`src/rtl/debounce_pkg.sv`:
```
// Shared types and width helpers for the time-multiplexed debounce controller.
package debounce_pkg;

    typedef enum logic [1:0] {
        ST_IDLE   = 2'd0,
        ST_WAIT   = 2'd1,
        ST_UPDATE = 2'd2
    } state_e;

    // Bits needed to hold values 0..n-1, never less than one bit.
    function automatic int unsigned w_of(input int unsigned n);
        return (n < 2) ? 1 : $clog2(n);
    endfunction

    localparam int unsigned DEF_CHANNELS = 8;
    localparam int unsigned DEF_WIDTH    = 16;
    localparam int unsigned DEF_PRESCALE = 100;

    localparam int unsigned DEF_CNT_W = w_of(DEF_WIDTH + 1);
    localparam int unsigned DEF_CH_W  = w_of(DEF_CHANNELS);
    localparam int unsigned DEF_PRE_W = w_of(DEF_PRESCALE);

endpackage

```
`src/rtl/debounce_prescaler.sv`:
```
// Free-running step timer with synchronous clear; tick_o fires one cycle before
// the counter wraps, so a WAIT entered from a clear lasts PRESCALE-1 cycles.
module debounce_prescaler
    import debounce_pkg::*;
#(
    parameter int unsigned PRESCALE = DEF_PRESCALE
) (
    input  logic clk_i,
    input  logic rst_i,
    input  logic clr_i,
    output logic tick_o
);

    localparam int unsigned PW = w_of(PRESCALE);

    logic [PW-1:0] cnt_q, cnt_d;

    always_comb begin
        if (clr_i || (cnt_q == PW'(PRESCALE - 1)))
            cnt_d = '0;
        else
            cnt_d = cnt_q + 1'b1;
    end

    always_ff @(posedge clk_i or posedge rst_i) begin
        if (rst_i) cnt_q <= '0;
        else       cnt_q <= cnt_d;
    end

    assign tick_o = (cnt_q == PW'(PRESCALE - 2));

endmodule

```
`src/rtl/debounce_scan_ctrl.sv`:
```
// Round-robin debounce engine: one shared update step walks a per-channel
// hysteresis counter array. Optional sticky change interrupt under DEBOUNCE_IRQ_EN.
module debounce_scan_ctrl
    import debounce_pkg::*;
#(
    parameter int unsigned CHANNELS = DEF_CHANNELS,
    parameter int unsigned WIDTH    = DEF_WIDTH,
    parameter int unsigned PRESCALE = DEF_PRESCALE
) (
    input  logic                clk_i,
    input  logic                rst_i,
    input  logic                enable_i,
    input  logic [CHANNELS-1:0] din_i,
    output logic [CHANNELS-1:0] dout_o,
    output logic [CHANNELS-1:0] rise_o,
    output logic [CHANNELS-1:0] fall_o,
`ifdef DEBOUNCE_IRQ_EN
    output logic                irq_o,
    input  logic                irq_ack_i,
`endif
    output logic                scan_done_o
);

    localparam int unsigned CW  = w_of(WIDTH + 1);
    localparam int unsigned CHW = w_of(CHANNELS);

    logic [CHANNELS-1:0]         sync1_q, din_s_q;
    state_e                      state_q, state_d;
    logic                        presc_clr, tick, upd_en;
    logic [CHW-1:0]              ch_q, ch_d;
    logic [CHANNELS-1:0][CW-1:0] cnt_q, cnt_d;
    logic [CHANNELS-1:0]         dout_q, dout_d, rise_q, rise_d, fall_q, fall_d;
    logic                        done_q, done_d;
    logic                        s, lvl;
    logic [CW-1:0]               c;

    always_ff @(posedge clk_i or posedge rst_i) begin
        if (rst_i) begin
            sync1_q <= '0;
            din_s_q <= '0;
        end else begin
            sync1_q <= din_i;
            din_s_q <= sync1_q;
        end
    end

    debounce_prescaler #(.PRESCALE(PRESCALE)) u_presc (
        .clk_i  (clk_i),
        .rst_i  (rst_i),
        .clr_i  (presc_clr),
        .tick_o (tick)
    );

    always_ff @(posedge clk_i or posedge rst_i) begin
        if (rst_i) state_q <= ST_IDLE;
        else       state_q <= state_d;
    end

    // A deasserted enable is only honoured after UPDATE, so a started step always completes.
    always_comb begin
        state_d = state_q;
        unique case (state_q)
            ST_IDLE:   if (enable_i) state_d = ST_WAIT;
            ST_WAIT:   if (tick)     state_d = ST_UPDATE;
            ST_UPDATE: state_d = enable_i ? ST_WAIT : ST_IDLE;
            default:   state_d = ST_IDLE;
        endcase
    end

    always_comb begin
        presc_clr = (state_q == ST_IDLE);
        upd_en    = (state_q == ST_UPDATE);
    end

    always_comb begin
        cnt_d  = cnt_q;
        dout_d = dout_q;
        rise_d = '0;
        fall_d = '0;
        done_d = 1'b0;
        ch_d   = ch_q;
        s      = din_s_q[ch_q];
        lvl    = dout_q[ch_q];
        c      = cnt_q[ch_q];
        if (upd_en) begin
            if (s == lvl) begin
                cnt_d[ch_q] = lvl ? CW'(WIDTH) : '0;
            end else if (!lvl) begin
                if (c < CW'(WIDTH)) cnt_d[ch_q] = c + 1'b1;
                else begin
                    dout_d[ch_q] = 1'b1;
                    rise_d[ch_q] = 1'b1;
                end
            end else begin
                if (c != '0) cnt_d[ch_q] = c - 1'b1;
                else begin
                    dout_d[ch_q] = 1'b0;
                    fall_d[ch_q] = 1'b1;
                end
            end
            if (ch_q == CHW'(CHANNELS - 1)) begin
                ch_d   = '0;
                done_d = 1'b1;
            end else begin
                ch_d = ch_q + 1'b1;
            end
        end
    end

    always_ff @(posedge clk_i or posedge rst_i) begin
        if (rst_i) begin
            ch_q   <= '0;
            cnt_q  <= '0;
            dout_q <= '0;
            rise_q <= '0;
            fall_q <= '0;
            done_q <= 1'b0;
        end else begin
            ch_q   <= ch_d;
            cnt_q  <= cnt_d;
            dout_q <= dout_d;
            rise_q <= rise_d;
            fall_q <= fall_d;
            done_q <= done_d;
        end
    end

    assign dout_o      = dout_q;
    assign rise_o      = rise_q;
    assign fall_o      = fall_q;
    assign scan_done_o = done_q;

`ifdef DEBOUNCE_IRQ_EN
    logic irq_q, irq_d;

    // Set has priority so a change landing on the ack cycle is never lost.
    always_comb begin
        irq_d = irq_q;
        if (irq_ack_i) irq_d = 1'b0;
        if ((|rise_q) || (|fall_q)) irq_d = 1'b1;
    end

    always_ff @(posedge clk_i or posedge rst_i) begin
        if (rst_i) irq_q <= 1'b0;
        else       irq_q <= irq_d;
    end

    assign irq_o = irq_q;
`endif

endmodule

```
`config.mk`:
```
export PLATFORM = ihp-sg13g2
export DESIGN_NAME = debounce_scan_ctrl
export DESIGN_NICKNAME = d
export VERILOG_FILES = /design/src/rtl/debounce_pkg.sv /design/src/rtl/debounce_prescaler.sv /design/src/rtl/debounce_scan_ctrl.sv
export SDC_FILE = /design/constraint.sdc
export NUM_CORES = 1
export LEC_CHECK = 0
export ABC_AREA = 1
export BUFFER_PORTS_ARGS = -buffer_cell sg13g2_buf_2
export CORE_ASPECT_RATIO = 1.2
export CORE_MARGIN = 20
export CORE_UTILIZATION = 60
export DETAILED_ROUTE_END_ITERATION = 10
export PLACE_DENSITY_LB_ADDON = 0.08
export SYNTH_ARGS = -nofsm -noshare
export SYNTH_HDL_FRONTEND = slang
export SYNTH_SLANG_ARGS = --single-unit
```
`constraint.sdc`:
```
create_clock -name clk_i -period 6.1 [get_ports clk_i]
set_clock_uncertainty 0.2 [all_clocks]
set_input_delay 1.22 -clock clk_i [delete_from_list [all_inputs] [get_ports clk_i]]
set_output_delay 1.22 -clock clk_i [all_outputs]
set_load 0.005 [all_outputs]
```
==> metrics.json, run 1 <==
{
  "status": {"value": "complete, but fails checks"},
  "failed_checks": {"value": "negative hold slack, max-fanout violations"},
  "final_cells": {"value": 634},
  "worst_path_max_delay_cell": {"value": "sg13g2_dfrbpq_1"},
  "core_outline_area": {"value": 13410, "unit": "um2"},
  "power.static_leakage": {"value": 303.3, "unit": "nW"},
  "well_tap_count": {"value": 0},
  "crit_path_start_kind": {"value": "register"},
  "synth.yosys.warnings": {"value": 1},
  "arrival": {"value": 2360, "unit": "ps"},
  "register_area": {"value": 4556, "unit": "um2"},
  "track_usage": {"value": 8.704, "unit": "%"},
  "fill_cells": {"value": 663},
  "finalHoldViolations": {"value": 1},
  "min_delay_worst_type": {"value": "register to register"},
  "flow.area_growth_from_synthesis": {"value": 10.48, "unit": "%"},
  "clock_latency": {"value": 350, "unit": "ps"},
  "num_vias": {"value": 3930},
  "critPathCaptureType": {"value": "register"},
  "post-route-period-util": {"value": 38.30, "unit": "%"},
  "report.final.slew_viol_count": {"value": 0},
  "min_path_cells": {"value": 0},
  "finalSetupViolations": {"value": 0},
  "initial_core_util": {"value": 62.61, "unit": "%"},
  "crit_type": {"value": "register to register"},
  "hold-worst-slack": {"value": -0.8833, "unit": "ps"},
  "setup_tns": {"value": 0, "unit": "ps"},
  "multi_input_combinational_cell_area": {"value": 3431, "unit": "um2"},
  "full_die_area": {"value": 25100, "unit": "um2"},
  "cts-htree-levels": {"value": 4},
  "power.density_cell_area": {"value": 127.7, "unit": "nW/um2"},
  "detailedRoute.firstIterationViolations": {"value": 249},
  "cts_tree": {"value": "done"},
  "synth.yosys.seq_area_share": {"value": 54.26, "unit": "%"},
  "setup_repair_after_global_routing_missed_its_margin": {"value": "false"},
  "finalWorstPathRequiredPeriod": {"value": 2336, "unit": "ps"},
  "min_delay_worst_endpoint": {"value": "din_s_q[3]"},
  "cts_buffers": {"value": 17},
  "synth_cells": {"value": 555},
  "postSynthNetCount": {"value": 566},
  "yosys.area.top_type": {"value": "sg13g2_dfrbpq_1"},
  "cp.required": {"value": 6120, "unit": "ps"},
  "postCtsSetupBuffers": {"value": 0},
  "worst_r2r_startpoint": {"value": "ch_q[1]"},
  "crit_buf_inv": {"value": 1},
  "vias_in_the_first_global_route": {"value": 3781},
  "number_of_search_and_repair_iterations_in_the_first_detailed_routing_pass": {"value": 5},
  "num-nets-final": {"value": 644},
  "vdd_ir_drop_max": {"value": 2.071, "unit": "mV"},
  "clock.fmax": {"value": 428.1, "unit": "MHz"},
  "timing.critical_path.mode_cell": {"value": "sg13g2_nand2_2"},
  "die_h": {"value": 169.6, "unit": "um"},
  "reg2reg_to": {"value": "dout_o[3]"},
  "cp_max_fo": {"value": 8},
  "timing.max_cap.violations": {"value": 0},
  "detailedPlacementHpwl": {"value": 11980, "unit": "um"},
  "overflow_after_grt": {"value": 0},
  "worst_slew_pin_slew": {"value": 514.4, "unit": "ps"},
  "pins_over_their_fanout_limit": {"value": 1},
  "clkTransAtPathRegs": {"value": 40, "unit": "ps"},
  "synth-seq-cells": {"value": 93},
  "most_frequent_standard_cell_in_the_layout_excluding_fill_and_tap_cells": {"value": "sg13g2_nand2_1"},
  "grt_max_degree": {"value": 17},
  "diodes": {"value": 0},
  "postSynth.topFlopCell": {"value": "sg13g2_dfrbpq_1"},
  "die-width": {"value": 148.0, "unit": "um"},
  "grt_pass1_wl": {"value": 24430, "unit": "um"},
  "clockRootBuffer": {"value": "sg13g2_buf_4"},
  "detail_route.wl_per_cell": {"value": 24.06, "unit": "um"},
  "post-route-drc-count": {"value": 0},
  "layout.cells.most_common_list": {"value": "sg13g2_nand2_1 (207), sg13g2_dfrbpq_1 (93), sg13g2_nand3_1 (46)"},
  "post-place-cells": {"value": 608},
  "hold_path_start": {"value": "sync1_q[3]"},
  "synthDominantCellAreaShare": {"value": 54.26, "unit": "%"},
  "netlist-cell-type-count": {"value": 26},
  "syn_area_per_cell": {"value": 15.13, "unit": "um2"},
  "tritoncts_num_sinks": {"value": 93},
  "final_wirelength": {"value": 15260, "unit": "um"},
  "drive_gt1_share": {"value": 15.30, "unit": "%"},
  "critPathMaxStageDelay": {"value": 380, "unit": "ps"},
  "numPortBuffers": {"value": 35},
  "boundaryPins": {"value": 36},
  "cpLargestDelayFamily": {"value": "simple AND/OR/NAND/NOR gates"},
  "routabilityCongestion": {"value": 0.4876},
  "path_cells": {"value": "nor2_2, nand2_2, nor2b_1, nor3_1, nand2_2, nor2_2, nand2_2, nor2_2, nand3_1, nand2_2, buf_1, nand2_2, nand2_1, nand2_1"},
  "worst-r2r-cell-count": {"value": 14},
  "grt_antenna_before_repair": {"value": 0},
  "antenna_violating_nets_remaining": {"value": 0},
  "ctsLongestPathBuffers": {"value": 2},
  "area_of_the_mapped_netlist": {"value": 8397, "unit": "um2"},
  "max_slew_margin": {"value": 79.49, "unit": "%"},
  "std_cell_rows": {"value": 33},
  "vias_per_cell": {"value": 6.199},
  "ff2ff_setup_slack": {"value": 3760, "unit": "ps"},
  "synth.top_cells.by_area": {"value": "sg13g2_dfrbpq_1 (54%), sg13g2_nand2_1 (18%), sg13g2_nand3_1 (5.0%), sg13g2_nor2_2 (2.9%), sg13g2_nor2_1 (2.7%)"}
}
==> metrics by stage <==
stage | hold WS, ps | util, % | cell area [um2] | setup slack (ps) | total power, W
CTS | 2.349 | 69.17 | 9277 | 3783 | 0.001190
global route | 12.97 | 69.17 | 9277 | 3566 | 0.001211
global placement | -16.19 | 65.40 | 8771 | 3464 | 0.0008457
detailed placement | -15.78 | 65.40 | 8771 | 3430 | 0.0008462
finish | -0.8833 | 69.17 | 9277 | 3764 | 0.001185
floorplan | -16.42 | - | 8397 | 2867 | 0.0008420
==> sequential cells by signal, indices dropped and copies added (netlist names) <==
signal         cells
fall_o             8
rise_o             8
state_q            2
scan_done_o        1
ch_q               3
cnt_q             40
din_s_q            8
u_presc.cnt_q      7
sync1_q            8
dout_o             8
==> power breakdown <==
group,switching (W),internal [W]
clock network,0.000145,0.000199
logic,0.0000111,0.00000631
registers,0.000000562,0.000822
==> Yosys cell counts (all sizes together), types with 2 or more instances <==
library cell / number
nand2: 221
dfrbpq: 93
nor2: 53
nand3: 46
inv: 43
nor3: 25
a21oi: 21
nor2b: 12
buf: 10
a22oi: 6
o21ai: 6
xnor2: 6
xor2: 5
nand4: 4
nand2b: 2
==> worst reg2reg max path, stage by stage (launching register included) <==
cell and delay, ps:
sg13g2_dfrbpq_1 380, sg13g2_nor2_2 160, sg13g2_nand2_2 150, sg13g2_nor2b_1 60, sg13g2_nor3_1 140, sg13g2_nand2_2 130
sg13g2_nor2_2 130, sg13g2_nand2_2 80, sg13g2_nor2_2 70, sg13g2_nand3_1 190, sg13g2_nand2_2 70, sg13g2_buf_1 170
sg13g2_nand2_2 160, sg13g2_nand2_1 70, sg13g2_nand2_1 50
==> worst max-delay path by stage <==
| stage | depth (start not counted) | start | slack [ps] | endpoint |
|---|---|---|---|---|
| finish | 14 | ch_q[1] | 3760 | dout_o[3] |
| global route | 15 | ch_q[0] | 3570 | dout_o[6] |
| CTS | 6 | rst_i | 3780 | cnt_q[23] |
| global placement | 6 | rst_i | 3460 | fall_o[7] |
| detailed placement | 6 | rst_i | 3430 | fall_o[7] |
| floorplan | 1 | rst_i | 2870 | ch_q[0] |
==> layer usage <==
metal / global-route usage, % / wire, um / up-vias
Metal2: 23.91 / 8150 / 1774
Metal5: 0 / 18 / -
Metal4: 0.1112 / 961 / 2
Metal3: 12.26 / 6125 / 162
Metal1: - / - / 1992
==> kinds of logic (layout without fill, tap and decap cells) <==
group / count (synthesis) / in the layout / share of synthesized area [%]
AOI/OAI and AO/OA: 33 / 33 / 3.692
xor gates and xnor gates: 11 / 11 / 1.902
buffers and inverters: 53 / 132 / 4.883
DFF: 93 / 93 / 54.26
and+or+nand+nor: 365 / 365 / 35.26
==> repair_timing <==
| action | 4_1_cts | 5_1_grt |
|---|---|---|
| endpoints found under the hold margin | 6 | 0 |
| hold buffers | 6 | 0 |
| gates resized for setup | 0 | 0 |
==> final cells by class <==
type | count | area share (%)
Multi-Input combinational cell | 409 | 36.98
Sequential cell | 93 | 49.11
Clock inverter | 3 | 0.1760
Clock buffer | 17 | 4.225
Timing Repair Buffer | 69 | 6.669
Inverter | 43 | 2.836
Note: power is estimated with default switching activity, not from simulation.
==> run 2, diff against run 1 <==
--- a/config.mk
+++ b/config.mk
@@ -9,7 +9,7 @@
 export BUFFER_PORTS_ARGS = -buffer_cell sg13g2_buf_2
 export CORE_ASPECT_RATIO = 1.2
 export CORE_MARGIN = 20
-export CORE_UTILIZATION = 60
+export CORE_UTILIZATION = 54
 export DETAILED_ROUTE_END_ITERATION = 10
 export PLACE_DENSITY_LB_ADDON = 0.08
 export SYNTH_ARGS = -nofsm -noshare
==> constraint.sdc (replaced) <==
create_clock -name clk_i -period 2.1 [get_ports clk_i]
set_clock_uncertainty 0.2 [all_clocks]
set_input_delay 0.42 -clock clk_i [delete_from_list [all_inputs] [get_ports clk_i]]
set_output_delay 0.42 -clock clk_i [all_outputs]
set_load 0.005 [all_outputs]
==> metrics.json, run 2 (synthesis gave the netlist of run 1 again) <==
{
  "post-route-period-util": {"value": 94.28, "unit": "%"},
  "globalRoute.busiestLayer": {"value": "Metal2"},
  "failed_checks": {"value": "negative hold slack, max-fanout violations"},
  "clkTransAtPathRegs": {"value": 40, "unit": "ps"},
  "well_tap_count": {"value": 0},
  "std_cell_rows": {"value": 35},
  "numPortBuffers": {"value": 35},
  "status": {"value": "complete, but fails checks"},
  "number_of_search_and_repair_iterations_in_the_first_detailed_routing_pass": {"value": 4},
  "clockRootBuffer": {"value": "sg13g2_buf_4"},
  "vias_in_the_first_global_route": {"value": 3957},
  "tritoncts_num_sinks": {"value": 93},
  "largest_register": {"value": "cnt_q"},
  "path_cells": {"value": "inv_4, buf_1, nand2b_1, nand3_1, nand2_1, nor2_1, nand2_2, nor2_2, nand2_2, nor2_2, nand3_1, buf_4, buf_1, nand3_1, buf_4, nand2_1, nand2_1"},
  "report.final.slew_viol_count": {"value": 0},
  "routabilityCongestion": {"value": 0.4927},
  "die-width": {"value": 153.8, "unit": "um"},
  "drive_gt1_share": {"value": 17.53, "unit": "%"},
  "grt_pass1_wl": {"value": 25560, "unit": "um"},
  "worst_slew_pin_slew": {"value": 270.7, "unit": "ps"},
  "arrival": {"value": 2000, "unit": "ps"},
  "pins_over_their_fanout_limit": {"value": 1},
  "initial_core_util": {"value": 56.03, "unit": "%"},
  "grt_antenna_before_repair": {"value": 0},
  "track_usage": {"value": 8.357, "unit": "%"},
  "crit_path_start_kind": {"value": "register"},
  "die_h": {"value": 176.6, "unit": "um"},
  "clock.fmax": {"value": 505.1, "unit": "MHz"},
  "finalSetupViolations": {"value": 0},
  "cpLargestDelayFamily": {"value": "simple AND/OR/NAND/NOR gates"},
  "cts_buffers": {"value": 17},
  "cp_max_fo": {"value": 8},
  "cp.required": {"value": 2120, "unit": "ps"},
  "worstSetupPathDepth": {"value": 17},
  "overflow_after_grt": {"value": 0},
  "power.density_cell_area": {"value": 355.1, "unit": "nW/um2"},
  "cts_tree": {"value": "done"},
  "core_outline_area": {"value": 14990, "unit": "um2"},
  "crit_type": {"value": "register to register"},
  "worst-r2r-cell-count": {"value": 17},
  "boundaryPins": {"value": 36},
  "post-route-drc-count": {"value": 0},
  "crit_buf_inv": {"value": 5},
  "detailedPlacementHpwl": {"value": 12550, "unit": "um"},
  "most_frequent_standard_cell_in_the_layout_excluding_fill_and_tap_cells": {"value": "sg13g2_nand2_1"},
  "finalHoldViolations": {"value": 2},
  "critPathMaxStageDelay": {"value": 240, "unit": "ps"},
  "power.static_leakage": {"value": 375.4, "unit": "nW"},
  "vdd_ir_drop_max": {"value": 5.749, "unit": "mV"},
  "num_vias": {"value": 4069},
  "detailedRoute.firstIterationViolations": {"value": 182},
  "worst_path_max_delay_cell": {"value": "sg13g2_dfrbpq_2"},
  "diodes": {"value": 0},
  "final_instance_area": {"value": 9734, "unit": "um2"},
  "timing.max_cap.violations": {"value": 0},
  "vias_per_cell": {"value": 6.046},
  "finalWorstPathRequiredPeriod": {"value": 1980, "unit": "ps"},
  "full_die_area": {"value": 27170, "unit": "um2"},
  "final_wirelength": {"value": 16300, "unit": "um"},
  "postLayoutCoreUtil": {"value": 64.95, "unit": "%"},
  "layout.cells.most_common_list": {"value": "sg13g2_nand2_1 (205), sg13g2_dfrbpq_1 (91), sg13g2_nand3_1 (46)"},
  "critPathCaptureType": {"value": "register"},
  "ctsLongestPathBuffers": {"value": 2},
  "grt.metal3_usage": {"value": 12.12, "unit": "%"},
  "hold-worst-slack": {"value": -1.177, "unit": "ps"},
  "grt_max_degree": {"value": 17},
  "ff2ff_setup_slack": {"value": 120, "unit": "ps"},
  "cts-htree-levels": {"value": 4},
  "post_dp_cell_area": {"value": 8918, "unit": "um2"},
  "min_delay_worst_type": {"value": "register to register"},
  "largest_reg_flops": {"value": 40},
  "min_path_cells": {"value": 0},
  "globalRoutemetal4Util": {"value": 0.2881, "unit": "%"},
  "detail_route.wl_per_cell": {"value": 24.22, "unit": "um"},
  "gr-usage-metal2": {"value": 22.34, "unit": "%"},
  "clock_latency": {"value": 340, "unit": "ps"},
  "max_slew_margin": {"value": 89.20, "unit": "%"},
  "antenna_violating_nets_remaining": {"value": 0},
  "total_power": {"value": 0.003456, "unit": "W"},
  "flow.area_growth_from_synthesis": {"value": 15.92, "unit": "%"},
  "num-nets-final": {"value": 683}
}
-- run 2: cell types whose count changed in the layout (fill, tap and decap cells not counted), sizes merged --
| cell | change |
|---|---|
| buf | +31 |
| dlygate4sd3 | +8 |
-- run 2: through the flow --
stage               worst slack, ps  TNS [ps]  hold WS (ps)  instances
floorplan                     423.9         0        -16.42        555
global route                 -26.94    -84.70         5.523        673
global placement              32.85         0        -14.82        624
CTS                           16.04         0        0.3255        658
detailed placement            30.88         0        -15.78        624
finish                        120.0         0        -1.177        673
-- run 2: what timing repair did --
action	in CTS	in global routing
resized for setup	0	10
hold endpoints to repair	14	0
setup endpoints to repair	0	48
setup buffers	0	15
hold buffers	14	0
-- run 2: final cells by class --
type                       instances  area (um2)
multi-input combinational        409        3449
fill                             789        5253
clock buffer                      17       391.9
sequential                        93        4560
timing repair buffer             108        1052
inverter                          43       264.9
clock inverter                     3       16.33
-- run 2: final timing paths --
path	from	to
worst max-delay path	ch_q[0]	cnt_q[5]
worst min-delay path	sync1_q[0]	din_s_q[0]
worst max register to register	ch_q[0]	cnt_q[5]
worst min register to register	sync1_q[0]	din_s_q[0]
max in group asynchronous	rst_i	din_s_q[5]
min in group asynchronous	rst_i	cnt_q[2]
-- run 2: power by group --
part,internal (W),switching [W]
Sequential,0.00239,0.00000191
Clock,0.000579,0.000424
Combinational,0.0000280,0.0000362
Total,0.00299,0.000462
-- run 2: worst register-to-register path, stage by stage (launching register included) --
cell and delay [ps]:
sg13g2_dfrbpq_2 240, sg13g2_inv_4 70, sg13g2_buf_1 120, sg13g2_nand2b_1 70
sg13g2_nand3_1 40, sg13g2_nand2_1 60, sg13g2_nor2_1 110, sg13g2_nand2_2 100
sg13g2_nor2_2 80, sg13g2_nand2_2 70, sg13g2_nor2_2 70, sg13g2_nand3_1 160
sg13g2_buf_4 140, sg13g2_buf_1 80, sg13g2_nand3_1 40, sg13g2_buf_4 110
sg13g2_nand2_1 60, sg13g2_nand2_1 50
-- run 2: routing by layer --
metal   share of wire [%]  wire (um)
Metal4                6.6       1068
Metal3                 42       6779
Metal2                 52       8434
Metal5               0.11         18
==> run 3, diff against run 2 <==
--- a/config.mk
+++ b/config.mk
@@ -9,7 +9,7 @@
 export BUFFER_PORTS_ARGS = -buffer_cell sg13g2_buf_2
 export CORE_ASPECT_RATIO = 1.2
 export CORE_MARGIN = 20
-export CORE_UTILIZATION = 54
+export CORE_UTILIZATION = 35
 export DETAILED_ROUTE_END_ITERATION = 10
 export PLACE_DENSITY_LB_ADDON = 0.08
 export SYNTH_ARGS = -nofsm -noshare
==> metrics.json, run 3 (synthesis gave the netlist of run 1 again) <==
{
  "failed_checks": {"value": "negative hold slack, max-fanout violations"},
  "post-route-period-util": {"value": 93.54, "unit": "%"},
  "overflow_after_grt": {"value": 0},
  "crit_type": {"value": "register to register"},
  "die-width": {"value": 181.4, "unit": "um"},
  "critPathCaptureType": {"value": "register"},
  "cts-htree-levels": {"value": 4},
  "worst-r2r-cell-count": {"value": 13},
  "worst_slew_pin_slew": {"value": 270.7, "unit": "ps"},
  "worst_path_max_delay_cell": {"value": "sg13g2_dfrbpq_2"},
  "antenna_violating_nets_remaining": {"value": 0},
  "drt-metal2-wl": {"value": 9467, "unit": "um"},
  "final_wirelength": {"value": 17990, "unit": "um"},
  "grt_antenna_before_repair": {"value": 0},
  "layout.cells.most_common_list": {"value": "sg13g2_nand2_1 (204), sg13g2_dfrbpq_1 (91), sg13g2_nand3_1 (46)"},
  "ctsLongestPathBuffers": {"value": 2},
  "finalWorstPathRequiredPeriod": {"value": 1964, "unit": "ps"},
  "cp.required": {"value": 2060, "unit": "ps"},
  "num_vias": {"value": 4045},
  "full_die_area": {"value": 38030, "unit": "um2"},
  "track_usage": {"value": 6.432, "unit": "%"},
  "numPortBuffers": {"value": 35},
  "ff2ff_setup_slack": {"value": 140, "unit": "ps"},
  "hold-worst-slack": {"value": -1.579, "unit": "ps"},
  "pins_over_their_fanout_limit": {"value": 1},
  "timing.critical_path.from": {"value": "ch_q[2]"},
  "diodes": {"value": 0},
  "cp_max_fo": {"value": 8},
  "report.final.slew_viol_count": {"value": 0},
  "well_tap_count": {"value": 0},
  "worst_r2r_startpoint": {"value": "ch_q[2]"},
  "clockRootBuffer": {"value": "sg13g2_buf_8"},
  "timing.max_cap.violations": {"value": 0},
  "arrival": {"value": 1920, "unit": "ps"},
  "fill_cells": {"value": 1462},
  "post-place-ws": {"value": -3.417, "unit": "ps"},
  "std_cell_rows": {"value": 44},
  "timing.critical_path.to": {"value": "fall_o[1]"},
  "highest-signal-layer": {"value": "Metal5"},
  "critPathMaxStageDelay": {"value": 230, "unit": "ps"},
  "post-route-drc-count": {"value": 0},
  "die_h": {"value": 209.7, "unit": "um"},
  "min_path_cells": {"value": 0},
  "detailroute.wirelength.metal4": {"value": 557, "unit": "um"},
  "power.density_cell_area": {"value": 403.4, "unit": "nW/um2"},
  "detailedPlacementHpwl": {"value": 13980, "unit": "um"},
  "grt_max_degree": {"value": 17},
  "setup_tns": {"value": 0, "unit": "ps"},
  "boundaryPins": {"value": 36},
  "clock.fmax": {"value": 509.1, "unit": "MHz"},
  "max_slew_margin": {"value": 89.21, "unit": "%"},
  "grt_pass1_wl": {"value": 27350, "unit": "um"},
  "detailroute.wirelength.metal3": {"value": 7959, "unit": "um"},
  "initial_core_util": {"value": 35.78, "unit": "%"},
  "reg2reg_to": {"value": "fall_o[1]"},
  "finalHoldViolations": {"value": 2},
  "worst_setup_slack_final": {"value": 135.7, "unit": "ps"},
  "routabilityCongestion": {"value": 0.4964},
  "detail_route.wl_per_cell": {"value": 26.33, "unit": "um"},
  "cts_tree": {"value": "done"},
  "num-nets-final": {"value": 693},
  "vias_in_the_first_global_route": {"value": 4011},
  "clock_latency": {"value": 300, "unit": "ps"},
  "finalSetupViolations": {"value": 0},
  "path_cells": {"value": "buf_2, nor2_2, buf_2, nand2_1, o21ai_1, nor3_1, nand2_2, nor2_2, nand3_1, buf_2, buf_1, buf_1, nor3_1"},
  "largest_register": {"value": "cnt_q"},
  "status": {"value": "complete, but fails checks"},
  "flow.area_growth_from_synthesis": {"value": 22.13, "unit": "%"},
  "timing.critical_path.mode_cell": {"value": "sg13g2_buf_2"},
  "core_outline_area": {"value": 23470, "unit": "um2"},
  "most_frequent_standard_cell_in_the_layout_excluding_fill_and_tap_cells": {"value": "sg13g2_nand2_1"},
  "largest_reg_flops": {"value": 40},
  "vdd_ir_drop_max": {"value": 5.112, "unit": "mV"},
  "detailedRoute.firstIterationViolations": {"value": 170},
  "crit_path_start_kind": {"value": "register"},
  "number_of_search_and_repair_iterations_in_the_first_detailed_routing_pass": {"value": 4},
  "cts_buffers": {"value": 17},
  "min_delay_worst_type": {"value": "register to register"},
  "drive_gt1_share": {"value": 19.47, "unit": "%"},
  "vias_per_cell": {"value": 5.922},
  "clkTransAtPathRegs": {"value": 30, "unit": "ps"},
  "tritoncts_num_sinks": {"value": 93},
  "power.static_leakage": {"value": 878.2, "unit": "nW"}
}
[run 3: cell types whose count changed in the layout (fill, tap and decap cells not counted), sizes merged]
cell  before  now
buf      111  121
[run 3: what timing repair did]
action	in CTS	in global routing
hold endpoints to repair	14	0
hold buffers	14	0
resized for setup	0	15
setup endpoints to repair	0	56
setup buffers	0	18
[run 3: worst max-delay path, delay by kind of cell, from the launching register on]
| family | cells | cell delay, ps |
|---|---|---|
| AOI/OAI and AO/OA | 1 | 50 |
| DFF | 1 | 230 |
| and+or+nand+nor | 7 | 760 |
| buffers and inverters | 5 | 580 |
[run 3: stage by stage]
stage          hold slack (ps)  power [W]  std cells  utilization (%)  area, um2
2_1_floorplan           -16.42   0.002440        555                -       8399
3_3_place_gp            -14.82   0.002464        631            38.32       8994
3_5_place_dp            -15.78   0.002465        631            38.32       8994
4_1_cts                 0.1654   0.004177        665            42.56       9988
5_1_grt                  3.594   0.004248        683            43.69      10260
6_report                -1.579   0.004137        683            43.69      10260
[run 3: worst min path at each step]
stage / from / to / slack, ps
detailed placement: sync1_q[3] / din_s_q[3] / -20
global route: sync1_q[4] / din_s_q[4] / 4
floorplan: sync1_q[0] / din_s_q[0] / -20
global placement: sync1_q[3] / din_s_q[3] / -10
CTS: sync1_q[2] / din_s_q[2] / 0.2
finish: sync1_q[2] / din_s_q[2] / -2
[run 3: final cells by class]
| class | instances | area (um2) | area share, % |
|---|---|---|---|
| Sequential cell | 93 | 4560 | 44.46 |
| Multi-Input combinational cell | 409 | 3464 | 33.78 |
| Timing Repair Buffer | 118 | 1201 | 11.71 |
| Clock buffer | 17 | 749.3 | 7.307 |
| Inverter | 43 | 264.9 | 2.583 |
| Clock inverter | 3 | 16.33 | 0.1592 |
[run 3: metal layers]
layer | track usage [%] | vias up
Metal1 | - | 2100
Metal2 | 15.94 | 1860
Metal3 | 10.25 | 83
Metal4 | 0.1988 | 2
Metal5 | 0 | -
[run 3: where the power goes]
part / switching, W / total [W] / internal, W
registers: 0.00000244 / 0.00239 / 0.00239
clock network: 0.000534 / 0.00168 / 0.00114
logic: 0.0000366 / 0.0000654 / 0.0000287
total: 0.000573 / 0.00414 / 0.00356
